## config.mk

```make
export PLATFORM = asap7
export DESIGN_NAME = inlier_tally_flat
export DESIGN_NICKNAME = d
export VERILOG_FILES = /design/src/rtl/ransac_fixed.sv /design/src/rtl/inlier_tally_if.sv /design/src/rtl/inlier_tally.sv /design/src/flat_wrapper.sv
export SDC_FILE = /design/constraint.sdc
export NUM_CORES = 1
export LEC_CHECK = 0
export ABC_AREA = 1
export BUFFER_PORTS_ARGS = -buffer_cell BUFx4_ASAP7_75t_R
export CORE_MARGIN = 1.5
export CORE_UTILIZATION = 45
export CORNER = TC
export DETAILED_ROUTE_END_ITERATION = 12
export HOLD_SLACK_MARGIN = 8.0
export PLACE_DENSITY = 0.79
export SYNTH_ARGS = -nofsm -noshare
export SYNTH_HDL_FRONTEND = slang
export SYNTH_SLANG_ARGS = --single-unit
```

## constraint.sdc

```tcl
# times in ps, capacitances in fF
create_clock -name clock -period 750 [get_ports clock]
set_input_delay 112.5 -clock clock [delete_from_list [all_inputs] [get_ports clock]]
set_output_delay 112.5 -clock clock [all_outputs]
set_load 1 [all_outputs]
```

## src/rtl/ransac_fixed.sv

```systemverilog
// Fixed-point number format shared by the RANSAC plane-fit datapath.
package ransac_fixed;

  typedef logic signed [15:0] fixed_t;

  function automatic int unsigned value_bits();
    return $bits(fixed_t);
  endfunction

endpackage

```

## src/rtl/inlier_tally_if.sv

```systemverilog
// Sample stream in, tally result out for inlier_tally.
interface inlier_tally_if #(
  parameter int unsigned count_bits = 16,
  parameter type         fixed_t    = ransac_fixed::fixed_t
);

  logic                  start;
  fixed_t                threshold;
  logic                  in_valid;
  logic                  in_last;
  fixed_t                distance;
  logic                  count_valid;
  logic                  count_ready;
  logic [count_bits-1:0] inlier_count;
  logic [count_bits-1:0] sample_count;
  logic                  busy;
  logic                  overrun;

  modport slave (
    input  start, threshold, in_valid, in_last, distance, count_ready,
    output count_valid, inlier_count, sample_count, busy, overrun
  );

  modport master (
    output start, threshold, in_valid, in_last, distance, count_ready,
    input  count_valid, inlier_count, sample_count, busy, overrun
  );

endinterface

```

## src/rtl/inlier_tally.sv

```systemverilog
// Counts samples and inliers (|distance| <= threshold) over one plane's point set,
// then holds the result until the consumer takes it.
module inlier_tally #(
  parameter int unsigned count_bits = 16,
  parameter type         fixed_t    = ransac_fixed::fixed_t
) (
  input  logic           clock,
  input  logic           reset_n,
  inlier_tally_if.slave  bus
);

  localparam int unsigned W = $bits(fixed_t);

  typedef enum logic [1:0] {IDLE, COLLECT, DONE} state_t;

  state_t                state;
  state_t                state_next;
  logic [W-1:0]          thr_q;
  logic [W-1:0]          dist_mag;
  logic                  is_inlier;
  logic                  accept_start;
  logic                  take_sample;
  logic [count_bits-1:0] inl_q;
  logic [count_bits-1:0] smp_q;
  logic                  overrun_q;
  logic                  busy_q;
  logic                  cv_q;

  always_comb begin
    state_next   = state;
    accept_start = 1'b0;
    take_sample  = 1'b0;
    unique case (state)
      IDLE: begin
        accept_start = bus.start;
        if (bus.start) state_next = COLLECT;
      end
      COLLECT: begin
        take_sample = bus.in_valid;
        if (bus.in_valid && bus.in_last) state_next = DONE;
      end
      DONE: begin
        if (bus.count_ready) state_next = IDLE;
      end
      default: state_next = IDLE;
    endcase
  end

  // Most negative code has no positive twin; clamp its magnitude to the max positive code.
  always_comb begin
    dist_mag = bus.distance;
    if (bus.distance[W-1]) begin
      if (bus.distance[W-2:0] == '0) dist_mag = {1'b0, {(W-1){1'b1}}};
      else                           dist_mag = (~bus.distance) + 1'b1;
    end
    is_inlier = !thr_q[W-1] && (dist_mag <= thr_q);
  end

  // busy/count_valid are registered from the next state so outputs come straight from flops.
  always_ff @(posedge clock or negedge reset_n) begin
    if (!reset_n) begin
      state  <= IDLE;
      busy_q <= 1'b0;
      cv_q   <= 1'b0;
    end else begin
      state  <= state_next;
      busy_q <= (state_next == COLLECT);
      cv_q   <= (state_next == DONE);
    end
  end

  always_ff @(posedge clock or negedge reset_n) begin
    if (!reset_n) begin
      thr_q     <= '0;
      inl_q     <= '0;
      smp_q     <= '0;
      overrun_q <= 1'b0;
    end else if (accept_start) begin
      thr_q     <= bus.threshold;
      inl_q     <= '0;
      smp_q     <= '0;
      overrun_q <= 1'b0;
    end else begin
      if (take_sample) begin
        if (smp_q != '1)               smp_q <= smp_q + 1'b1;
        if (is_inlier && inl_q != '1)  inl_q <= inl_q + 1'b1;
      end
      if (bus.in_valid && state != COLLECT) overrun_q <= 1'b1;
    end
  end

  assign bus.count_valid  = cv_q;
  assign bus.busy         = busy_q;
  assign bus.inlier_count = inl_q;
  assign bus.sample_count = smp_q;
  assign bus.overrun      = overrun_q;

endmodule

```

## src/flat_wrapper.sv

```systemverilog
// flat-port wrapper written by rule: the top's interface ports become plain ports
module inlier_tally_flat 
#(
  parameter int unsigned count_bits = 16,
  parameter type         fixed_t    = ransac_fixed::fixed_t
)
  (clock, reset_n, bus_start, bus_threshold, bus_in_valid, bus_in_last, bus_distance, bus_count_ready, bus_count_valid, bus_inlier_count, bus_sample_count, bus_busy, bus_overrun);
  inlier_tally_if #(.count_bits(count_bits), .fixed_t(fixed_t)) bus_i ();
  input  logic clock;
  input  logic reset_n;
  input wire logic [$bits(bus_i.start)-1:0] bus_start;
  input wire logic [$bits(bus_i.threshold)-1:0] bus_threshold;
  input wire logic [$bits(bus_i.in_valid)-1:0] bus_in_valid;
  input wire logic [$bits(bus_i.in_last)-1:0] bus_in_last;
  input wire logic [$bits(bus_i.distance)-1:0] bus_distance;
  input wire logic [$bits(bus_i.count_ready)-1:0] bus_count_ready;
  output wire logic [$bits(bus_i.count_valid)-1:0] bus_count_valid;
  output wire logic [$bits(bus_i.inlier_count)-1:0] bus_inlier_count;
  output wire logic [$bits(bus_i.sample_count)-1:0] bus_sample_count;
  output wire logic [$bits(bus_i.busy)-1:0] bus_busy;
  output wire logic [$bits(bus_i.overrun)-1:0] bus_overrun;
  assign bus_i.start = bus_start;
  assign bus_i.threshold = bus_threshold;
  assign bus_i.in_valid = bus_in_valid;
  assign bus_i.in_last = bus_in_last;
  assign bus_i.distance = bus_distance;
  assign bus_i.count_ready = bus_count_ready;
  assign bus_count_valid = bus_i.count_valid;
  assign bus_inlier_count = bus_i.inlier_count;
  assign bus_sample_count = bus_i.sample_count;
  assign bus_busy = bus_i.busy;
  assign bus_overrun = bus_i.overrun;
  inlier_tally #(.count_bits(count_bits), .fixed_t(fixed_t)) u_core (.clock(clock), .reset_n(reset_n), .bus(bus_i));
endmodule
```

# [Word level (Yosys, flattened, before mapping)]
# Index checks and enable logic that the tools add are counted.
[word_totals] reg_bits=53 in_bits=38 output_inout_bits=35 elab_cells=48
[op_classes] add_sub_neg=3 magnitude_cmp=1 eq_ne=7 mux=16 n_bitwise=1 reduce_logical=13
[op_table] operator="$mux W16" n=8
[op_table] operator="$add A16 B1 Y16 const B" n=3
[op_table] operator="$ne A16 B16 Y1 const B" n=2
[op_table] operator="$le A16 B16 Y1" n=1
[op_table] operator="$not A16 Y16" n=1
[op_table] operator="$logic_not A15 Y1" n=1
[op_table] operator="$reduce_bool A2 Y1" n=4
[op_table] operator="$mux W2" n=3
[op_table] operator="$pmux W2 S3" n=1
[op_table] operator="$eq A2 B1 Y1 const B" n=2
[op_table] operator="$eq A2 B2 Y1 const B" n=2
[op_table] operator="$logic_and A1 B1 Y1" n=4
[op_table] operator="$mux W1" n=4
[op_table] operator="$reduce_and A2 Y1" n=2
[op_table] operator="$logic_not A2 Y1" n=1
[op_table] operator="$ne A2 B1 Y1 const B" n=1
[op_table] operator="$logic_not A1 Y1" n=1

# [Logic depth before layout (Yosys ltp)]
# Gate-level depths: netlist of the first run.
[depth] ltp_word=10 depth_mapped=18

# [Worst setup path before layout of the first run]
# No wires, ideal clock.
[synth_path] path_kind="input -> register" from="in bus_distance[6]" to="reg u_core.inl_q[11], in the netlist u_core.bus.inlier_count[11]" setup_ps=27.7 arrival_ps=448.8 t_required_ps=722.3 setup_slack_ps=273.5 cell_stages=17 path_buffers=3 path_cell_list="BUFx4f > NOR2x1 > NAND2x2 > NOR2x2 > NAND3x2 > BUFx12f > NAND2x1 > XOR2x2 > NOR2x1 > NAND2x1 > OAI21x1 > NAND2x2 > NAND2x1 > AOI21x1 > BUFx12f > NAND2x2 > OAI21x1"
[synth_via] elab_chain_cells=9
[synth_lines] element="from (decl)" line_no="flat_wrapper.sv:15" rtl="input wire logic [$bits(bus_i.distance)-1:0] bus_distance;"
[synth_lines] element="$not A16 Y16" line_no="inlier_tally.sv:54" rtl="else dist_mag = (~bus.distance) + 1'b1;"
[synth_lines] element="$add A16 B1 Y16" line_no="inlier_tally.sv:54"
[synth_lines] element="$mux W16" line_no="inlier_tally.sv:53" rtl="if (bus.distance[W-2:0] == '0) dist_mag = {1'b0, {(W-1){1'b1}}};"
[synth_lines] element="$mux W16 *" line_no="inlier_tally.sv:52" rtl="if (bus.distance[W-1]) begin"
[synth_lines] element="$le A16 B16 Y1 *" line_no="inlier_tally.sv:56" rtl="is_inlier = !thr_q[W-1] && (dist_mag <= thr_q);"
[synth_lines] element="$logic_and A1 B1 Y1 *" line_no="inlier_tally.sv:56"
[synth_lines] element="$logic_and A1 B1 Y1 *" line_no="inlier_tally.sv:86" rtl="if (is_inlier && inl_q != '1) inl_q <= inl_q + 1'b1;"
[synth_lines] element="$reduce_bool A2 Y1 (no line) *"
[synth_lines] element="$reduce_and A2 Y1 (no line) *"
[synth_lines] element="to (signal assigned)" line_no="inlier_tally.sv:86"
[synth_lines] element="to (decl)" line_no="inlier_tally.sv:23" rtl="logic [count_bits-1:0] inl_q;"
# Every way passes the cells marked *; elsewhere a longest branch is shown, timed or not.
# A chain may end at the register's enable or synchronous reset.

# [Worst setup path after layout of the first run]
[layout_path] from="in bus_distance[0]" to="reg u_core.inl_q[15], in the netlist u_core.bus.inlier_count[15]"
# The elaborated chain is that of the path after synthesis.

==> qor.json, run 1 <==
{
  "status": "completed",
  "syn_area_um2": 59.6,
  "grt_pass1_wl_um": 1890,
  "crit_chain": "BUFx4, NOR2x2, NAND2x2, NOR2x2, NAND3x2, INVx6, AOI21x1, XOR2x1, NAND3x1, NOR2x2, NAND2x2, NAND2x1, AOI21x1, BUFx3, NAND2x1, AOI21x1",
  "drive_above_1_share": 0.274,
  "multi_input_comb_area_um2": 35.2,
  "layout.filler_cells": 700,
  "grt_start_max_net_pins": 52,
  "cts_max_level": 2,
  "detailroute.wirelength.m3_um": 557,
  "timing.final.hold_violations": 0,
  "setup_viol": 0,
  "peak_fanout_along_the_critical_path": 12,
  "design.portCount": 73,
  "vdd.ir_drop.worst_mv": 1.26,
  "globalRouteOverflowTotal": 0,
  "critPathKind": "input pin to flop",
  "maxCapViolations": 0,
  "wl_m4_um": 95,
  "post_cts_resized": 0,
  "detailedRoute.firstIterationViolations": 66,
  "clock_skew_ps": 4.35,
  "cts_setup_buffers": 0,
  "design.core.area_um2": 130,
  "yosysWarningCount": 1,
  "timing_worst_slew_pin_value_ps": 169,
  "final_cells": 665,
  "power_switching_share": 0.464,
  "placed_cells": 658,
  "design.final.nets": 619,
  "crit_family": "simple AND/OR/NAND/NOR gates",
  "intPower_mw": 0.167,
  "tritoncts": "built",
  "synthesis.instances": 461,
  "drtAntennaViolNets": 0,
  "fmaxAchievable_ghz": 1.88,
  "critical_path.n_buffers_inverters": 3,
  "powerDensity_nw_per_um2": 4380,
  "critPathArrivalTime_ps": 570,
  "drt-pass1-iter-count": 3,
  "total_switching_power_mw": 0.144,
  "die_area_um2": 210,
  "power.static_leakage_nw": 52.4,
  "synth.yosys.seq_area_share": 0.324,
  "register_area_um2": 19.3,
  "avgRoutedWirePerCell_um": 1.71,
  "placement.io_buffers": 72,
  "synth.ff_latch_count": 51,
  "grt_setup_unrepaired": "false",
  "power_frac_clock": 0.127,
  "clock_tree.buffer_depth": 2,
  "drt_drc_violations_left": 0,
  "avgSynthCellArea_um2": 0.129,
  "cts_num_sinks": 51,
  "sequential_group_share_of_total_power": 0.332,
  "initial_utilization": 0.459,
  "timing.critical_path.to_type": "flop",
  "die-height_um": 14.5,
  "cts.clk_slew.worst_paths_ps": 26,
  "required_time_of_the_critical_path_ps": 787,
  "dieWidth_um": 14.5,
  "dominantRegCellSynth": "DFFASRHQNx1_ASAP7_75t_R",
  "timing.final.max_slew_violations": 0,
  "routed_via_density": 6.28,
  "finalSetupTns_ps": 0,
  "num_vias": 4177,
  "clockRootBuffer": "BUFx4_ASAP7_75t_R",
  "detailedPlacementHpwl_um": 922,
  "place.gp.congestion": 0.533,
  "diodes": 0,
  "drt-m2-wl_um": 455,
  "hp-class": "flop to flop",
  "crit_slowest_cell": "BUFx3_ASAP7_75t_R",
  "clk-insertion-delay-late_ps": 59,
  "slew-limit-headroom": 0.472,
  "asyncSetResetFlopFracSynth": 1.00,
  "synth.distinct_cells": 36,
  "cts-hold-fix-buffers": 0,
  "first_global_vias": 4001,
  "portion_of_total_power_attributed_to_combinational_logic": 0.541,
  "timing.critical_path.from_type": "input pin",
  "fin_crit_sh": 0.711,
  "grt_util_all_layers": 0.0676,
  "worst_path_largest_cell_delay_ps": 53,
  "area_growth_pct": 19.3,
  "wirelength_um": 1140,
  "tritoncts.num_buffers": 5,
  "row_count": 42,
  "final_period_minus_worst_setup_slack_ps": 533
}
[per-layer routing]
layer | vias to the layer above | GRT usage | share of wire
M1 | 1634 | - | -
M2 | 2330 | 0.153 | 0.40
M3 | 175 | 0.135 | 0.49
M4 | 38 | 0.0257 | 0.083
M5 | 0 | 0.0158 | 0.028
M6 | 0 | 0 | 0
M7 | - | 0 | 0
[Yosys cell counts (all sizes together) (2+ instances only)]
library cell | number | area [um^2]
OA21 | 5 | 0.510
NOR3 | 7 | 1.12
OAI21 | 34 | 3.97
DFFASRHQN | 51 | 19.3
OR3 | 2 | 0.175
AND2 | 16 | 1.46
NAND2 | 54 | 5.83
MAJ | 2 | 0.262
AO21 | 33 | 2.89
AOI211 | 3 | 0.525
BUF | 11 | 1.31
AND3 | 15 | 1.31
INV | 80 | 3.66
AND4 | 2 | 0.204
AOI21 | 29 | 3.38
NAND3 | 14 | 2.51
XOR2 | 19 | 3.09
XNOR2 | 3 | 0.481
NOR2 | 74 | 6.82
AND5 | 2 | 0.233
[power groups by stage]
stage          sequential, mW  combinational, mW  clock [mW]
4_1_cts                 0.104              0.169      0.0398
3_5_place_dp            0.106              0.168           0
2_1_floorplan           0.103              0.143           0
5_1_grt                 0.105              0.178      0.0420
6_report                0.104              0.169      0.0396
3_3_place_gp            0.105              0.166           0
[worst paths after layout]
| kind | start | end | slack [ps] | depth (start not counted) |
|---|---|---|---|---|
| worst max-delay path | bus_distance[0] | u_core.bus.inlier_count[15] | 217 | 16 |
| min in group asynchronous | reset_n | u_core.thr_q[3] | 63 | 1 |
| max in group asynchronous | reset_n | u_core.thr_q[8] | 638 | 1 |
| worst min register to register | u_core.bus.inlier_count[15] | u_core.bus.inlier_count[15] | 58 | 1 |
| worst max register to register | u_core.bus.inlier_count[1] | u_core.bus.inlier_count[15] | 222 | 17 |
| worst min-delay path | u_core.bus.inlier_count[15] | u_core.bus.inlier_count[15] | 58 | 1 |
[area by class of cell]
cell class                 instances  share of cell area
timing repair buffer              74               0.106
clock buffer                       6             0.00820
clock inverter                     1             0.00103
tie                               51              0.0314
sequential                        51               0.272
tap                               84              0.0345
inverter                          80              0.0515
multi-input combinational        318               0.496
[through the flow]
step                      area, um^2  hold slack, ps   util  power (mW)  setup WS [ps]
after global placement          70.4            58.9  0.543       0.271            165
after CTS                       71.1            58.7  0.548       0.313            218
after global routing            71.1            60.0  0.548       0.325            187
final                           71.1            58.1  0.548       0.312            217
after detailed placement        70.4            59.1  0.543       0.274            157
after floorplan                 61.8            56.5      -       0.245            274
[flip-flops by register name, summed over array words and instances (netlist names)]
register / flops
u_core.bus.count_valid: 1
u_core.bus.inlier_count: 16
u_core.bus.overrun: 1
u_core.bus.sample_count: 16
u_core.state: 1
u_core.thr_q: 16
[layout by cell type (no fill, tap or decap), types with 16 or more instances in the layout]
master | netlist | final
AO21x1_ASAP7_75t_R | 33 | 33
AOI21x1_ASAP7_75t_R | 29 | 29
BUFx4_ASAP7_75t_R | 0 | 77
DFFASRHQNx1_ASAP7_75t_R | 51 | 51
INVx1_ASAP7_75t_R | 73 | 73
NAND2x1_ASAP7_75t_R | 35 | 35
NAND2x2_ASAP7_75t_R | 19 | 19
NOR2x1_ASAP7_75t_R | 68 | 68
OAI21x1_ASAP7_75t_R | 34 | 34
TIEHIx1_ASAP7_75t_R | 1 | 51
XOR2x2_ASAP7_75t_R | 16 | 16
[cells by family (layout without fill, tap and decap cells)]
group                    count (synthesis)  in the layout  synth area share
AND/OR/NAND/NOR                        187            187             0.332
AO/OA/AOI/OAI                          107            107             0.195
buffers and inverters                   91            161            0.0834
flip-flops                              51             51             0.324
XOR/XNOR                                22             22            0.0599
adder cells (fa/ha/maj)                  2              2           0.00440
other                                    1             51          0.000734
Note: power is estimated with default switching activity, not from simulation.
==> run 2: changes to the inputs <==
--- a/config.mk
+++ b/config.mk
@@ -12,7 +12,7 @@
 export CORNER = TC
 export DETAILED_ROUTE_END_ITERATION = 12
 export HOLD_SLACK_MARGIN = 8.0
-export PLACE_DENSITY = 0.79
+export PLACE_DENSITY = 0.82
 export SYNTH_ARGS = -nofsm -noshare
 export SYNTH_HDL_FRONTEND = slang
 export SYNTH_SLANG_ARGS = --single-unit
==> constraint.sdc (replaced) <==
# times in ps, capacitances in fF
create_clock -name clock -period 440 [get_ports clock]
set_input_delay 66 -clock clock [delete_from_list [all_inputs] [get_ports clock]]
set_output_delay 66 -clock clock [all_outputs]
set_load 1 [all_outputs]
==> run 2 against run 1 <==
Compared with the run above:
- first-iteration DRC count fell by 9.1%
- non-clock buffer count is 38 higher
- largest power group unchanged
- cell area rose by 5.7%
- hold slack got worse by 33 ps
- highest routed layer unchanged
- utilization grew 3.1 points
- worst setup slack worse by 210 ps
- clock skew grew 0.30 ps
- via count is 3.1% higher
- clock power up 110%
- total power increased by 79%
- register-to-register slack got worse by 210 ps
- routed wire length is 1.8% higher
==> qor.json, run 2 (same netlist as run 1, synthesis figures left out) <==
{
  "worstRegToRegCells": 17,
  "design.final.nets": 657,
  "row_count": 42,
  "drt-pass1-iter-count": 4,
  "final_period_minus_worst_setup_slack_ps": 428,
  "grt_pass1_wl_um": 1920,
  "design_power_total_mw": 0.558,
  "worst_path_largest_cell_delay_ps": 71,
  "timing.rr.start": "u_core.bus.inlier_count[0]",
  "crit_family": "simple AND/OR/NAND/NOR gates",
  "intPower_mw": 0.311,
  "drt_drc_violations_left": 0,
  "timing_worst_slew_pin_value_ps": 152,
  "timing.critical_path.from_type": "flop",
  "timing.critical_path.to_type": "flop",
  "avgRoutedWirePerCell_um": 1.65,
  "wirelength_um": 1160,
  "routed_via_density": 6.12,
  "fmaxAchievable_ghz": 2.34,
  "total_switching_power_mw": 0.247,
  "design.portCount": 73,
  "slew-limit-headroom": 0.526,
  "hold_ws_ps": 25.3,
  "critPathKind": "flop to flop",
  "drive_above_1_share": 0.324,
  "crit_chain": "NOR2x1, NAND2x1, NOR2x1, NAND2x1, NOR2x1, NAND2x2, NOR2x2, NAND2x2, NOR2x2, NAND3x2, NOR2x2, AOI21x1, INVx2, AOI21x1, BUFx4f, NAND2x2, OAI21x1",
  "status": "completed",
  "drtAntennaViolNets": 0,
  "cts_num_sinks": 51,
  "hp-class": "input pin to async pin",
  "power.static_leakage_nw": 59.6,
  "layout.filler_cells": 664,
  "grt_start_max_net_pins": 52,
  "area_growth_pct": 26.1,
  "maxCapViolations": 0,
  "detailedRoute.firstIterationViolations": 60,
  "placement.io_buffers": 72,
  "cts.clk_slew.worst_paths_ps": 30,
  "num_vias": 4307,
  "globalRouteOverflowTotal": 0,
  "design.core.area_um2": 130,
  "grt_util_all_layers": 0.0680,
  "detailedPlacementHpwl_um": 937,
  "tritoncts": "built",
  "drt-m2-wl_um": 446,
  "grt_setup_unrepaired": "true",
  "clock_skew_ps": 4.65,
  "critical_path.n_buffers_inverters": 2,
  "peak_fanout_along_the_critical_path": 6,
  "die-height_um": 14.5,
  "critPathArrivalTime_ps": 468,
  "regToRegEndpoint": "u_core.bus.inlier_count[13]",
  "crit_slowest_cell": "DFFASRHQNx1_ASAP7_75t_R",
  "final_cell_mix": "BUFx4_ASAP7_75t_R, INVx1_ASAP7_75t_R, NOR2x1_ASAP7_75t_R",
  "sequential_group_share_of_total_power": 0.313,
  "die_area_um2": 210,
  "timing.final.max_slew_violations": 0,
  "power_frac_clock": 0.148,
  "setup.reg_to_reg.worst_slack_ps": 12,
  "wl_m4_um": 123,
  "clk-insertion-delay-late_ps": 60,
  "clockRootBuffer": "BUFx4_ASAP7_75t_R",
  "vdd.ir_drop.worst_mv": 2.60,
  "diodes": 0,
  "required_time_of_the_critical_path_ps": 479,
  "detailroute.wirelength.m3_um": 561,
  "dieWidth_um": 14.5,
  "fin_crit_sh": 0.973,
  "tritoncts.num_buffers": 5,
  "clock_tree.buffer_depth": 2,
  "layout.cells.most_common": "BUFx4_ASAP7_75t_R",
  "timing.final.hold_violations": 0,
  "first_global_vias": 4098,
  "initial_utilization": 0.459,
  "place.gp.congestion": 0.533,
  "setup_viol": 0,
  "cts_max_level": 2,
  "powerDensity_nw_per_um2": 7430,
  "power_switching_share": 0.443,
  "portion_of_total_power_attributed_to_combinational_logic": 0.539
}
## run 2: cell count changes in the layout (fill, tap and decap cells not counted)
cell / before / now
INVx1_ASAP7_75t_R: 73 / 72
BUFx10_ASAP7_75t_R: 0 / 2
BUFx6f_ASAP7_75t_R: 0 / 2
NOR2x1_ASAP7_75t_R: 68 / 67
NAND2x1_ASAP7_75t_R: 35 / 34
NOR2x2_ASAP7_75t_R: 6 / 7
BUFx4f_ASAP7_75t_R: 0 / 1
BUFx8_ASAP7_75t_R: 0 / 1
NAND2x2_ASAP7_75t_R: 19 / 20
BUFx2_ASAP7_75t_R: 1 / 0
INVx2_ASAP7_75t_R: 6 / 7
BUFx3_ASAP7_75t_R: 2 / 36
## run 2: how the worst max path moves through the flow
stage | depth (start not counted) | slack [ps] | endpoint | from
final | 17 | 12 | u_core.bus.inlier_count[13] | u_core.bus.inlier_count[0]
after detailed placement | 18 | -7 | u_core.bus.inlier_count[1] | bus_distance[8]
after global routing | 17 | -7 | u_core.bus.inlier_count[13] | u_core.bus.inlier_count[0]
after global placement | 17 | -1 | u_core.bus.inlier_count[4] | bus_distance[2]
after CTS | 17 | 3 | u_core.bus.inlier_count[15] | u_core.bus.inlier_count[0]
after floorplan | 17 | 5 | u_core.bus.inlier_count[11] | u_core.bus.inlier_count[1]
## run 2: stage by stage
stage          setup TNS, ps  setup WS [ps]  std cells  instance area (um^2)   util
2_1_floorplan              0           4.67        511                  61.8      -
3_3_place_gp           -8.46         -0.992        686                  73.1  0.563
3_5_place_dp           -72.5          -6.71        686                  73.1  0.563
4_1_cts                    0           2.95        694                  74.1  0.571
5_1_grt                -57.9          -6.99        704                  75.1  0.579
6_report                   0           11.8        704                  75.1  0.579
## run 2: repair_timing
item | 4_1_cts | 5_1_grt
pin swaps | 0 | 15
gates resized for setup | 1 | 3
setup endpoints to repair | 1 | 12
hold buffers | 0 | 0
setup buffers | 0 | 9
gates cloned | 0 | 1
## run 2: area by class of cell
cell class	instances	area, um^2	area share
multi-input combinational	318	35.4	0.471
sequential	51	19.3	0.257
timing repair buffer	112	11.1	0.148
inverter	80	3.67	0.0489
tap	84	2.45	0.0326
tie	51	2.23	0.0297
clock buffer	7	0.889	0.0118
clock inverter	1	0.0729	0.000970
## run 2: layer usage
layer | track usage | up-vias | share of wire
M5 | 0.0156 | 0 | 0.025
M2 | 0.158 | 2340 | 0.38
M1 | - | 1711 | -
M7 | 0 | - | 0
M4 | 0.0270 | 30 | 0.11
M6 | 0 | 0 | 0
M3 | 0.132 | 226 | 0.48
## run 2: power groups by stage
stage          clock (mW)  combinational [mW]  sequential, mW
3_5_place_dp            0               0.295           0.179
5_1_grt            0.0876               0.317           0.177
3_3_place_gp            0               0.291           0.178
4_1_cts            0.0833               0.298           0.175
6_report           0.0825               0.301           0.175
2_1_floorplan           0               0.243           0.175
